--- src/rtl/reg_file_debug_port.sv ---
// reg_file_debug_port
// Debug initiator for the 2R1W register file. A command either dumps a
// contiguous register range onto the byte output stream (DUMP) or loads a
// range from the byte input stream (LOAD). busy asks the core to stall and
// release the register file ports while a command is running.
//
// state     | meaning
// ----------+-----------------------------------------------------------
// IDLE      | waiting for a command, cmd_ready high
// DUMP_RD   | read register at addr, capture it into out_data
// DUMP_HOLD | present out_data until the consumer takes it
// LOAD      | write each accepted input byte to register at addr
module reg_file_debug_port #(
    parameter int DATA_W = 8,
    parameter int ADDR_W = 4
) (
    input  logic              clk,
    input  logic              rst_n,
    input  logic              cmd_valid,
    output logic              cmd_ready,
    input  logic              cmd_op,
    input  logic [ADDR_W-1:0] cmd_addr,
    input  logic [ADDR_W-1:0] cmd_cnt,
    input  logic              in_valid,
    output logic              in_ready,
    input  logic [DATA_W-1:0] in_data,
    output logic              out_valid,
    input  logic              out_ready,
    output logic [DATA_W-1:0] out_data,
    output logic [ADDR_W-1:0] rf_ra,
    input  logic [DATA_W-1:0] rf_rd,
    output logic [ADDR_W-1:0] rf_wa,
    output logic [DATA_W-1:0] rf_wd,
    output logic              rf_we,
    output logic              busy,
    output logic              done
);

    typedef enum logic [1:0] {
        IDLE      = 2'd0,
        DUMP_RD   = 2'd1,
        DUMP_HOLD = 2'd2,
        LOAD      = 2'd3
    } state_t;

    state_t            state;
    logic [ADDR_W-1:0] addr;
    logic [ADDR_W-1:0] rem;   // registers still to move after the current one
    logic              last;

    assign last = (rem == '0);

    // Command sequencer: walks addr upward (wrapping) while rem counts down.
    always_ff @(posedge clk or negedge rst_n) begin
        if (!rst_n) begin
            state     <= IDLE;
            addr      <= '0;
            rem       <= '0;
            out_valid <= 1'b0;
            out_data  <= '0;
            done      <= 1'b0;
        end else begin
            done <= 1'b0;
            case (state)
                IDLE: begin
                    if (cmd_valid) begin
                        addr  <= cmd_addr;
                        rem   <= cmd_cnt;
                        state <= cmd_op ? LOAD : DUMP_RD;
                    end
                end
                DUMP_RD: begin
                    out_data  <= rf_rd;
                    out_valid <= 1'b1;
                    state     <= DUMP_HOLD;
                end
                DUMP_HOLD: begin
                    if (out_ready) begin
                        out_valid <= 1'b0;
                        if (last) begin
                            done  <= 1'b1;
                            state <= IDLE;
                        end else begin
                            addr  <= addr + 1'b1;
                            rem   <= rem - 1'b1;
                            state <= DUMP_RD;
                        end
                    end
                end
                LOAD: begin
                    if (in_valid) begin
                        if (last) begin
                            done  <= 1'b1;
                            state <= IDLE;
                        end else begin
                            addr <= addr + 1'b1;
                            rem  <= rem - 1'b1;
                        end
                    end
                end
                default: state <= IDLE;
            endcase
        end
    end

    // Port-facing strobes are decoded from state so the core sees zeros
    // on the register file ports whenever this block is not using them.
    always_comb begin
        cmd_ready = (state == IDLE);
        busy      = (state != IDLE);
        in_ready  = (state == LOAD);
        rf_we     = 1'b0;
        rf_wa     = '0;
        rf_wd     = '0;
        rf_ra     = '0;
        if (state == LOAD) begin
            rf_we = in_valid;
            rf_wa = addr;
            rf_wd = in_data;
        end
        if (state == DUMP_RD) begin
            rf_ra = addr;
        end
    end

endmodule

--- config.mk ---
export PLATFORM = ihp-sg13g2
export DESIGN_NAME = reg_file_debug_port
export DESIGN_NICKNAME = d
export VERILOG_FILES = /design/src/rtl/reg_file_debug_port.sv
export SDC_FILE = /design/constraint.sdc
export NUM_CORES = 1
export LEC_CHECK = 0
export ABC_AREA = 1
export BUFFER_PORTS_ARGS = -buffer_cell sg13g2_buf_2
export CAP_MARGIN = 20
export CELL_PAD_IN_SITES_DETAIL_PLACEMENT = 0
export CELL_PAD_IN_SITES_GLOBAL_PLACEMENT = 1
export CORE_UTILIZATION = 35
export DETAILED_ROUTE_END_ITERATION = 7
export GPL_TIMING_DRIVEN = 0
export PLACE_DENSITY_LB_ADDON = 0.1
export SLEW_MARGIN = 20
export SYNTH_ARGS = -nofsm -noshare
export SYNTH_HDL_FRONTEND = slang
export SYNTH_SLANG_ARGS = --single-unit
--- constraint.sdc ---
create_clock -name clk -period 1.2 [get_ports clk]
set_input_delay 0.18 -clock clk [delete_from_list [all_inputs] [get_ports clk]]
set_output_delay 0.18 -clock clk [all_outputs]
set_load 0.01 [all_outputs]
Yosys cells after proc, flatten, opt, wreduce, memory -nomap -nowiden
Cells that the tools add are included.
{ "totals": {"elab_cells": 50, "out_inout_bits": 30, "input_bits": 30, "reg_bits": 20} }
{ "op_classes": {"n_mux": 27, "addsub": 2, "n_reduce_logical": 8, "eq_ne": 7} }
{ "ops": {"columns": ["cell", "n"], "rows": [
  ["$mux W4", 10],
  ["$pmux W4 S3", 2],
  ["$mux W2", 5],
  ["$mux W8", 1],
  ["$pmux W2 S4", 1],
  ["$reduce_and A4 Y1", 2],
  ["$mux W1", 6],
  ["$ne A2 B2 Y1 const B", 3],
  ["$add A4 B1 Y4 const B", 1],
  ["$eq A2 B2 Y1 const B", 2],
  ["$logic_not A4 Y1", 1],
  ["$pmux W1 S2", 2],
  ["$reduce_bool A2 Y1", 2],
  ["$sub A4 B1 Y4 const B", 1],
  ["$reduce_bool A3 Y1", 1],
  ["$eq A2 B1 Y1 const B", 1],
  ["$logic_not A2 Y1", 1],
  ["$ne A2 B1 Y1 const B", 1],
  ["$reduce_and A2 Y1", 1]
]} }

Longest topological paths before layout
Gate-level depths: netlist of the first run.
{ "logic_depth": {"ltp_word": 4, "depth_mapped": 7, "depth_no_buf": 7} }

Worst setup path before layout of the first run
Ideal clock, no wire load.
{ "synth_path": {"kind": "reg2reg", "start": "register state[1]", "end": "register addr[0]", "synth_period_minus_slack_ns": 0.854, "slack_ns": 0.346, "setup_ns": 0.120, "path_stages_with_launch": 7, "n_path_buf": 0, "t_arrival_ns": 0.735, "required_time_ns": 1.080, "path_cell_list": "dfrbpq_1 > nor2_1 > nand2b_1 > nand3_1 > nand2b_2 > nand2_1 > nand2_1"} }
{ "synth_between": {"elab_chain_cells": 3, "word_cells_on_any_way": 9, "cone_classes": "eq/ne: 5; mux: 1; reduce/logical: 3"} }
{ "synth_lines": {"columns": ["item", "line", "rtl"], "rows": [
  ["from (decl)", "46", "state_t state;"],
  ["from (signal assigned)", "69", "state <= cmd_op ? LOAD : DUMP_RD;"],
  ["$logic_not A2 Y1 (*)", null, null],
  ["named net cmd_ready", "20", "output logic cmd_ready,"],
  ["$ne A2 B2 Y1 (no line) / $reduce_bool A3 Y1 (equally long branches)", null, null],
  ["$reduce_and A4 Y1 (no line)", null, null],
  ["to (signal assigned)", "67", "addr <= cmd_addr;"],
  ["to (signal assigned)", "84", "addr <= addr + 1'b1;"],
  ["to (signal assigned)", "96", "addr <= addr + 1'b1;"],
  ["to (decl)", "47", "logic [ADDR_W-1:0] addr;"]
]} }
The timed path passes the listed nets; every way through them passes the cells marked *.
A chain may end at the register's enable or synchronous reset.

Worst setup path after layout of the first run
{ "layout_path": {"start": "register state[0]", "end": "register addr[0]"} }
{ "layout_between": {"elab_chain_cells": 3, "word_cells_on_any_way": 9, "cone_classes": "eq/ne: 5; mux: 1; reduce/logical: 3"} }
{ "layout_lines": {"columns": ["item", "line", "rtl"], "rows": [
  ["$eq A2 B2 Y1 / $logic_not A2 Y1 (equally long branches)", "64", "case (state)"],
  ["$ne A2 B2 Y1 (no line) / $reduce_bool A3 Y1 (equally long branches)", null, null],
  ["$reduce_and A4 Y1 (no line)", null, null]
]} }
Several ways; a longest one is shown, not always the timed one.

==> results of run 1 <==
## registers in the layout, summed over array words and instances (netlist names)
| signal | flops |
|---|---|
| addr | 4 |
| rem | 4 |
| done | 1 |
| out_valid | 1 |
| state | 2 |
| out_data | 8 |
## worst max-delay path, stage by stage (launching register included)
cell and delay, ns:
dfrbpq_1 0.22, inv_1 0.07, nor2_1 0.08, buf_2 0.11
buf_2 0.15, nor2_1 0.07, nand2b_2 0.04, buf_4 0.11
nand2_1 0.05, nand2_1 0.04
## cells in the mapped netlist (2+ instances only)
master / n / area, um^2
inv_1: 14 / 76.2
a21oi_1: 4 / 36.3
nand4_1: 2 / 21.8
nand2b_1: 2 / 18.1
dfrbpq_1: 20 / 980
buf_2: 2 / 18.1
mux2_1: 8 / 145
nand2_1: 38 / 276
nor2_2: 2 / 21.8
nor2_1: 15 / 109
xnor2_1: 2 / 29.0
nand2_2: 2 / 21.8
nor2b_1: 10 / 90.7
o21ai_1: 6 / 54.4
nand3_1: 7 / 63.5
## worst min path at each step
stage,end,slack [ns],cells after the start
after CTS,out_data[3],0.18,2
after global routing,out_data[3],0.17,2
after floorplan,addr[0],0.28,0
after detailed placement,rem[3],0.29,2
after global placement,rem[3],0.30,2
final,out_data[3],0.18,2
## kinds of logic (layout without fill, tap and decap cells)
group	Yosys count	after routing	synth area share, %
simple gates	79	79	31.3
flops	20	20	48.2
buf+inv	19	94	6.07
compound gates	11	11	5.09
mux	8	8	7.14
xor+xnor	3	3	2.14
## metal layers
metal / track usage, % / up-vias / part of all wire, %
Metal3: 9.56 / 6 / 50
Metal2: 13.0 / 479 / 50
Metal1: - / 605 / -
Metal5: 0 / - / 0
Metal4: 0 / 0 / 0.37
## layout make-up
class | instances | area share, %
buffer | 4 | 1.46
clock buffer | 5 | 2.65
inverter | 15 | 3.05
multi-input combinational | 101 | 34.0
sequential | 20 | 35.9
timing repair buffer | 70 | 23.0
## power by group
group | internal (mW) | switching [mW]
Combinational | 0.730 | 0.809
Clock | 0.153 | 0.148
Sequential | 1.38 | 0.161
Total | 2.26 | 1.12
## metrics by stage
stage	hold slack (ns)	instances	total power, mW
after floorplan	0.276	140	2.45
final	0.183	215	3.38
after global placement	0.295	199	2.96
after CTS	0.176	212	3.36
after detailed placement	0.295	207	3.05
after global routing	0.171	215	3.64
## repair_timing
action | 4_1_cts | 5_1_grt
endpoints found under the hold margin | 0 | 0
pin swaps | 0 | 1
resized for setup | 2 | 5
endpoints found under the setup margin | 8 | 17
setup buffers | 0 | 3
## placed cells by master, fill, tap and decap left out
| master | synthesis | routed |
|---|---|---|
| nor2b_1 | 10 | 10 |
| nor2_1 | 15 | 15 |
| inv_2 | 1 | 1 |
| buf_2 | 2 | 65 |
| dfrbpq_2 | 0 | 1 |
| nor2_2 | 2 | 2 |
| a21o_1 | 1 | 1 |
| buf_1 | 1 | 7 |
| nand3_1 | 7 | 7 |
| xor2_1 | 1 | 1 |
| xnor2_1 | 2 | 2 |
| nand2_1 | 38 | 38 |
| inv_1 | 14 | 14 |
| nand4_1 | 2 | 2 |
| o21ai_1 | 6 | 6 |
| a21oi_1 | 4 | 4 |
| dfrbpq_1 | 20 | 19 |
| mux2_1 | 8 | 8 |
| nand2b_1 | 2 | 2 |
| buf_4 | 1 | 7 |
| nand2_2 | 2 | 2 |
| nand2b_2 | 1 | 1 |
==> reports/results.ini, run 1 <==
[clock_network]
h-tree-depth = 2
clkTransAtPathRegs_ns = 0.04
cts_buffer_depth = 2
cts_buffers = 5
cts.root.buffer_cell = buf_4
cts_hold_buf = 0
clock_latency_ns = 0.19
cts_tree = done
cts_sinks = 20

[final_layout]
n_antenna_cell = 0
syn_to_final_growth_pct = 34.6
fill_cells = 345
design_area_um2 = 2740
utilization_pct = 50.2
multi_input_area_um2 = 929
layout.nets = 247
seq_area_um2 = 982
drive_gt1_share_pct = 36.7

[global_route]
grt_use_total_pct = 5.54
grt_pass1_wl_um = 7450
overflow = 0
antenna_found_initial = 0
grt_pass1_vias = 1140
grt_max_degree = 9

[detailed_routing]
ant_nets = 0
drc = 0
dr.pass1.iters = 4
wl_per_cell_um = 22.4
routed_wl_um = 4810
viasPerCell = 5.07
num_vias = 1090
drt_iter0_drc = 37
wl_metal4_um = 18
metal3RoutedLength_um = 2390
metal2_length_um = 2400

[place]
io_buffers = 59
placed_area_um2 = 2630
place_congestion = 0.491
dp_hpwl_um = 3890
pre_cts_ws_ns = -0.0494

[worst_setup_path]
timing.rr.end = addr[0]
endpoint = addr[0]
r2r_start = state[0]
path_class = flop to flop
cp-end-kind = flop
critPathMaxFanout = 8
r2r.worst_path.cells = 9
r2r_slack_ns = 0.13
critPathRequiredTime_ns = 1.27
cp-startpoint = state[0]
start_kind = flop
cp.arrival_ns = 1.14

[timing]
rsz0062_at_grt = false
worst_pin_slew_ns = 0.258
setup_viol = 0
layout_min_cycle_time_ns = 1.07
report.final.slew_viol_count = 0
clock.fmax_mhz = 933
fin_crit_sh_pct = 89.3
finClkSkew_ns = 0.00422
worst_slack_ns = 0.129
maxSlewHeadroom_pct = 89.7
hold_viol = 0
fin_tns_setup_ns = 0
drv_fanout = 0

[synth]
syn_nets = 170
synthDistinctLibCells = 21
yosys_warnings = 1
synthesis.instances = 140
yosysSeqAreaShare_pct = 48.2
avgSynthCellArea_um2 = 14.5
ys.flop_type = dfrbpq_1
synth_area_um2 = 2030
ys_ff_latch = 20

[floorplan]
die-area_um2 = 12400
die_h_um = 111
nWellTaps = 0
start_util_pct = 37.3
fp.dieW_um = 111
row_count = 19
pin_count = 60
core_um2 = 5450

[hold_path]
hold_path_startpoint = rf_rd[3]
hp-class = input pin to flop

[outcome]
status = completed

[flow_run]
cap_violations = 0

[pwr]
p_leak_nw = 182
pwr_density_cell_nw_per_um2 = 1230
ir_drop_mv = 6.59

Power figures use the tool's default switching activity.
==> run 2: changes to the inputs <==
==> constraint.sdc (replaced) <==
create_clock -name clk -period 1.2 [get_ports clk]
set_input_delay 0.24 -clock clk [delete_from_list [all_inputs] [get_ports clk]]
set_output_delay 0.24 -clock clk [all_outputs]
set_load 0.01 [all_outputs]
==> run 2 against run 1 <==
Non-clock buffer count is the same. Hold slack gained 0.060 ns. Highest routed layer unchanged. Routed wire length is essentially flat. Die area is the same.
==> reports/results.ini, run 2 (synthesis gave the netlist of run 1 again) <==
[outcome]
status = completed

[place]
io_buffers = 59  ; unchanged
place_congestion = 0.491  ; unchanged
placed_area_um2 = 2630  ; unchanged
dp_hpwl_um = 3890  ; unchanged
placed_cells = 207  ; unchanged

[floorplan]
die_h_um = 111  ; unchanged
pin_count = 60  ; unchanged
fp.dieW_um = 111  ; unchanged
row_count = 19  ; unchanged
core_um2 = 5450  ; unchanged
nWellTaps = 0  ; unchanged
die-area_um2 = 12400  ; unchanged
start_util_pct = 37.3  ; unchanged

[final_layout]
final-instance-count-excl-fill = 215  ; unchanged
final_common_cell = buf_2
layout.nets = 247  ; unchanged
utilization_pct = 50.3  ; about the same
fill_cells = 344  ; -0.29%
top_regs = out_data: 8 flops, addr: 4 flops, rem: 4 flops
regMostFlops = out_data
final_cell_mix = 65 x buf_2, 38 x nand2_1, 18 x dfrbpq_1, 15 x nor2_1, 14 x inv_1
largest_register_ffs = 8  ; unchanged
syn_to_final_growth_pct = 34.7  ; about the same
n_antenna_cell = 0  ; unchanged
design_area_um2 = 2740  ; about the same
drive_gt1_share_pct = 37.2  ; +0.47 points

[pwr]
p_int_mw = 2.26  ; +0.15%
pwr-share-comb_pct = 45.5  ; about the same
ir_drop_mv = 6.59  ; about the same
clkPwrFrac_pct = 8.9  ; about the same
pwr_density_cell_nw_per_um2 = 1230  ; about the same
finalPower_mw = 3.38  ; about the same
pwr-share-seq_pct = 45.6  ; about the same
p_leak_nw = 182  ; about the same
p_switching_mw = 1.12  ; about the same
power.share.switching_pct = 33.1  ; -0.044 points

[timing]
hold_viol = 0  ; unchanged
report.final.slew_viol_count = 0  ; unchanged
maxSlewHeadroom_pct = 89.7  ; about the same
drv_fanout = 0  ; unchanged
rsz0062_at_grt = false
whs_ns = 0.243  ; +0.0600 ns
finClkSkew_ns = 0.00422  ; -0.00000525 ns
layout_min_cycle_time_ns = 1.08  ; +0.0110 ns
setup_viol = 0  ; unchanged
worst_pin_slew_ns = 0.258  ; +0.00000119 ns
fin_crit_sh_pct = 90.2  ; +0.91 points
clock.fmax_mhz = 924  ; -1.0%

[clock_network]
clock_latency_ns = 0.19  ; about the same
cts_tree = done
cts.root.buffer_cell = buf_4
h-tree-depth = 2  ; unchanged
cts_hold_buf = 0  ; unchanged
cts_sinks = 20  ; unchanged
clkTransAtPathRegs_ns = 0.04  ; about the same
cts_buffer_depth = 2  ; unchanged
cts_buffers = 5  ; unchanged

[detailed_routing]
routed_wl_um = 4810  ; about the same
dr.pass1.iters = 4  ; unchanged
wl_metal4_um = 18  ; unchanged
drt_iter0_drc = 37  ; unchanged
wl_per_cell_um = 22.4  ; about the same
viasPerCell = 5.07  ; about the same
metal3RoutedLength_um = 2390  ; about the same
drc = 0  ; unchanged
num_vias = 1091  ; +0.092%
ant_nets = 0  ; unchanged
metal2_length_um = 2400  ; +0.17%

[global_route]
antenna_found_initial = 0  ; unchanged
grt_pass1_vias = 1137  ; -0.26%
overflow = 0  ; unchanged
grt_use_total_pct = 5.54  ; unchanged
grt_max_degree = 9  ; unchanged
grt_pass1_wl_um = 7440  ; -0.20%

[hold_path]
hp-class = input pin to flop

[flow_run]
cap_violations = 0  ; unchanged

[worst_setup_path]
critPathRequiredTime_ns = 0.96  ; -0.31 ns
path_class = flop to output pin
endpoint = rf_wa[0]
cp.arrival_ns = 0.84  ; -0.30 ns
r2r_start = state[1]
r2r.worst_path.cells = 8  ; -1
cp-startpoint = state[1]
critPathMaxFanout = 8  ; unchanged
cp-end-kind = output pin
r2r_slack_ns = 0.14  ; about the same
start_kind = flop
timing.rr.end = addr[0]

[run 2: cell count changes in the layout (fill, tap and decap cells not counted)]
cell / previous run / this run
dfrbpq_2: 1 / 2
dfrbpq_1: 19 / 18
[run 2: routing by layer]
layer | vias to the layer above | share of wire [%] | global-route usage [%]
Metal5 | - | 0 | 0
Metal1 | 605 | - | -
Metal3 | 6 | 50 | 9.56
Metal4 | 0 | 0.37 | 0
Metal2 | 480 | 50 | 13.0
[run 2: critical path, cell delays in order (launching register included)]
cell and delay [ns]:
dfrbpq_2 0.21, nand2_2 0.08, buf_1 0.10, buf_2 0.11, nor2_1 0.06, buf_2 0.10
[run 2: what timing repair did]
| item | CTS | global route |
|---|---|---|
| pin swaps | 0 | 1 |
| gates resized for setup | 3 | 5 |
| hold endpoints to repair | 0 | 0 |
| setup buffers | 0 | 3 |
| endpoints found under the setup margin | 14 | 17 |
[run 2: final cells by class]
type / count / area (um^2) / share of cell area [%]
buffer: 4 / 39.9 / 1.46
multi-input combinational: 101 / 929 / 33.9
inverter: 15 / 83.5 / 3.05
timing repair buffer: 70 / 630 / 23.0
clock buffer: 5 / 72.6 / 2.65
sequential: 20 / 983 / 35.9
[run 2: metrics by stage]
step	setup TNS, ns	setup WS, ns
finish	0	0.118
global route	0	0.0319
CTS	0	0.00479
detailed placement	-0.309	-0.0494
global placement	0	0.219
floorplan	0	0.346
[run 2: how the worst min path moves through the flow]
stage	slack [ns]	depth (start not counted)	start	end
2_1_floorplan	0.28	2	rem[3]	rem[3]
3_5_place_dp	0.29	2	rem[3]	rem[3]
4_1_cts	0.24	2	rf_rd[3]	out_data[3]
6_report	0.24	2	rf_rd[3]	out_data[3]
5_1_grt	0.23	2	rf_rd[3]	out_data[3]
3_3_place_gp	0.30	2	rem[3]	rem[3]
[run 2: power groups by stage]
stage	clock network [mW]	registers (mW)	logic, mW
after floorplan	0	1.54	0.905
after global placement	0	1.54	1.42
after detailed placement	0	1.55	1.50
after CTS	0.309	1.54	1.52
after global routing	0.339	1.57	1.73
final	0.302	1.54	1.54
==> run 3: changes to the inputs <==
- ABC_AREA: 1 -> not set
- CORE_MARGIN: not set -> 20
- CORE_UTILIZATION: 35 -> 36
==> run 3 against run 2 <==
Synthesized area shrank 1.2%. Synthesized cell count decreased by 18%. Register-to-register slack got worse by 0.02 ns. Hold slack worse by 0.0027 ns. Critical endpoint is now rf_wa[2]. Sequential share of layout area decreased by 1.0 points. Critical path depth did not move. Non-clock buffer count is 6 higher. Clock-buffer cell count stayed put.
==> reports/results.ini, run 3 <==
[clock_network]
cts.root.buffer_cell = buf_4
clkTransAtPathRegs_ns = 0.04  ; about the same
cts_buffer_depth = 2  ; unchanged
cts_buffers = 5  ; unchanged
clock_latency_ns = 0.19  ; about the same
h-tree-depth = 2  ; unchanged
cts_sinks = 20  ; unchanged
cts_tree = done
cts_hold_buf = 0  ; unchanged

[pwr]
clkPwrFrac_pct = 8.7  ; -0.2 points
power.share.switching_pct = 28.8  ; -4.3 points
pwr-share-comb_pct = 47.4  ; +1.9 points
pwr-share-seq_pct = 43.9  ; -1.7 points
p_switching_mw = 1.01  ; -9.4%
p_leak_nw = 175  ; -4.0%
p_int_mw = 2.51  ; +11%
pwr_density_cell_nw_per_um2 = 1250  ; +1.5%
finalPower_mw = 3.52  ; +4.2%
ir_drop_mv = 6.60  ; +0.10%

[timing]
rsz0062_at_grt = false
drv_fanout = 0  ; unchanged
clock.fmax_mhz = 883  ; -4.4%
hold_viol = 0  ; unchanged
fin_tns_setup_ns = 0  ; unchanged
finClkSkew_ns = 0.00645  ; +0.00223 ns
worst_pin_slew_ns = 0.266  ; +0.00754 ns
layout_min_cycle_time_ns = 1.13  ; +0.0499 ns
setup_viol = 0  ; unchanged
maxSlewHeadroom_pct = 89.4  ; -0.30 points
report.final.slew_viol_count = 0  ; unchanged
fin_crit_sh_pct = 94.3  ; +4.2 points

[final_layout]
multi_input_area_um2 = 924  ; -0.59%
final_common_cell = buf_2
design_area_um2 = 2810  ; +2.7%
drive_gt1_share_pct = 40.4  ; +3.2 points
regMostFlops = out_data
fill_cells = 324  ; -5.8%
syn_to_final_growth_pct = 40.0
n_antenna_cell = 0  ; unchanged
top_regs = out_data: 8 flops, addr: 4 flops, rem: 4 flops
final_cell_mix = 62 x buf_2, 19 x dfrbpq_1, 17 x and2_1, 16 x mux2_1
layout.nets = 225  ; -8.9%
seq_area_um2 = 982  ; -0.18%
largest_register_ffs = 8  ; unchanged

[detailed_routing]
ant_nets = 0  ; unchanged
drc = 0  ; unchanged
dr.pass1.iters = 4  ; unchanged
wl_per_cell_um = 26.1  ; +17%
viasPerCell = 5.35  ; +5.4%
num_vias = 1032  ; -5.4%
routed_wl_um = 5040  ; +4.8%
drt_iter0_drc = 53  ; +43%

[floorplan]
die-area_um2 = 13200  ; +6.4%
nWellTaps = 0  ; unchanged
fp.dieW_um = 115  ; +3.1%
pin_count = 60  ; unchanged
core_um2 = 5340  ; -1.9%
die_h_um = 115  ; +3.1%
start_util_pct = 37.6  ; +0.28 points
row_count = 19  ; unchanged

[hold_path]
hp-class = input pin to flop
hold_path_startpoint = rf_rd[2]
hold_end = out_data[2]
hold_depth = 2  ; unchanged

[worst_setup_path]
r2r_start = state[1]
cp.arrival_ns = 0.89  ; +0.05 ns
path_buf_inv = 3  ; unchanged
cp-end-kind = output pin
critical_path.top_delay_family = flip-flops
r2r_slack_ns = 0.12  ; -0.02 ns
crit_chain = and2_2 > buf_8 > buf_16 > and2_1 > buf_2
path_class = flop to output pin
critPathMaxFanout = 8  ; unchanged
timing.rr.end = addr[3]
r2r.worst_path.cells = 6  ; -2
start_kind = flop
critPathRequiredTime_ns = 0.96  ; about the same
crit_path_top_delay_cell = dfrbpq_1
max_stage_delay_ns = 0.24  ; +0.03 ns

[global_route]
grt_max_degree = 9  ; unchanged
overflow = 0  ; unchanged
grt_use_metal4_pct = 0  ; unchanged
grt_pass1_vias = 1175  ; +3.3%
grt-busiest-layer = Metal2
use_metal3_pct = 9.54  ; -0.020 points
grtUsagemetal2_pct = 12.9  ; -0.13 points
grt_use_total_pct = 5.51  ; -0.033 points
antenna_found_initial = 0  ; unchanged
grt_pass1_wl_um = 7540  ; +1.4%

[synth]
synth_top_area_cell = dfrbpq_1
syn_nets = 145  ; -15%
avgSynthCellArea_um2 = 17.5  ; +20%
ys.flop_type = dfrbpq_1
synth_most_common_cell = dfrbpq_1
synth.cells.most_frequent = 20 x dfrbpq_1, 18 x and2_1, 16 x mux2_1, 14 x nor2_1
ys_ff_latch = 20  ; unchanged
synth_top_area_share_pct = 48.8  ; +0.57 points
synth_area_um2 = 2010  ; -1.2%
yosysSeqAreaShare_pct = 48.8  ; +0.57 points
yosys_warnings = 1  ; unchanged
synthesis.instances = 115  ; -18%
netlist_top_cells_area = dfrbpq_1 49%, mux2_1 14%, and2_1 8.1%
synthDistinctLibCells = 23  ; +9.5%

[place]
placed_area_um2 = 2600  ; -0.90%
place_congestion = 0.599  ; +22%
dp_hpwl_um = 4070  ; +4.6%
io_buffers = 59  ; unchanged

[flow_run]
cap_violations = 0  ; unchanged

[outcome]
status = completed

==> run 3: worst max-delay path by stage <==
stage / from / end / slack [ns] / cells past startpoint
floorplan: state[1] / rf_wa[0] / 0.22 / 5
global placement: state[1] / rf_wa[0] / 0.06 / 6
detailed placement: state[1] / rf_wd[3] / -0.24 / 8
CTS: state[1] / rf_wa[2] / -0.01 / 7
global route: state[0] / rf_wa[2] / 0.01 / 5
finish: state[0] / rf_wa[2] / 0.07 / 5
==> run 3: power by group through the flow <==
stage / sequential [mW] / combinational, mW / clock [mW]
final: 1.55 / 1.67 / 0.307
after global routing: 1.58 / 1.82 / 0.342
after CTS: 1.54 / 1.74 / 0.315
after detailed placement: 1.54 / 1.50 / 0
after global placement: 1.53 / 1.43 / 0
after floorplan: 1.53 / 0.953 / 0
==> run 3: metrics by stage <==
step	hold slack (ns)	worst slack, ns	utilization, %	cells
2_1_floorplan	0.300	0.223	-	115
3_3_place_gp	0.298	0.0582	47.6	174
3_5_place_dp	0.309	-0.243	48.7	182
4_1_cts	0.233	-0.0103	53.2	192
5_1_grt	0.231	0.00970	52.6	193
6_report	0.240	0.0678	52.6	193
==> run 3: what timing repair did <==
item / in CTS / in global routing
endpoints found under the setup margin: 23 / 20
pin swaps: 4 / 1
setup buffers: 7 / 3
cloned: 0 / 0
resized for setup: 18 / 4
==> run 3: layout make-up <==
type	count	share of cell area (%)
plain buffers	4	2.26
clock buffers	5	2.58
inverters	7	1.35
multi-input cells	81	32.8
flip-flops and latches	20	34.9
repair buffers	76	26.1
==> run 3: cell families (layout without fill, tap and decap cells) <==
kind of cell	Yosys count	in the layout	share of synthesized area, %
flip-flops	20	20	48.8
AND/OR/NAND/NOR	43	43	19.0
multiplexers	17	17	15.4
XOR/XNOR	4	4	2.89
buffers and inverters	14	92	5.51
AO/OA/AOI/OAI	17	17	8.40
==> run 3: per-layer routing <==
| layer | wire length, um | up-vias | part of all wire [%] |
|---|---|---|---|
| Metal5 | 0 | - | 0 |
| Metal4 | 34 | 0 | 0.67 |
| Metal3 | 2520 | 10 | 50 |
| Metal2 | 2490 | 465 | 49 |
| Metal1 | - | 557 | - |
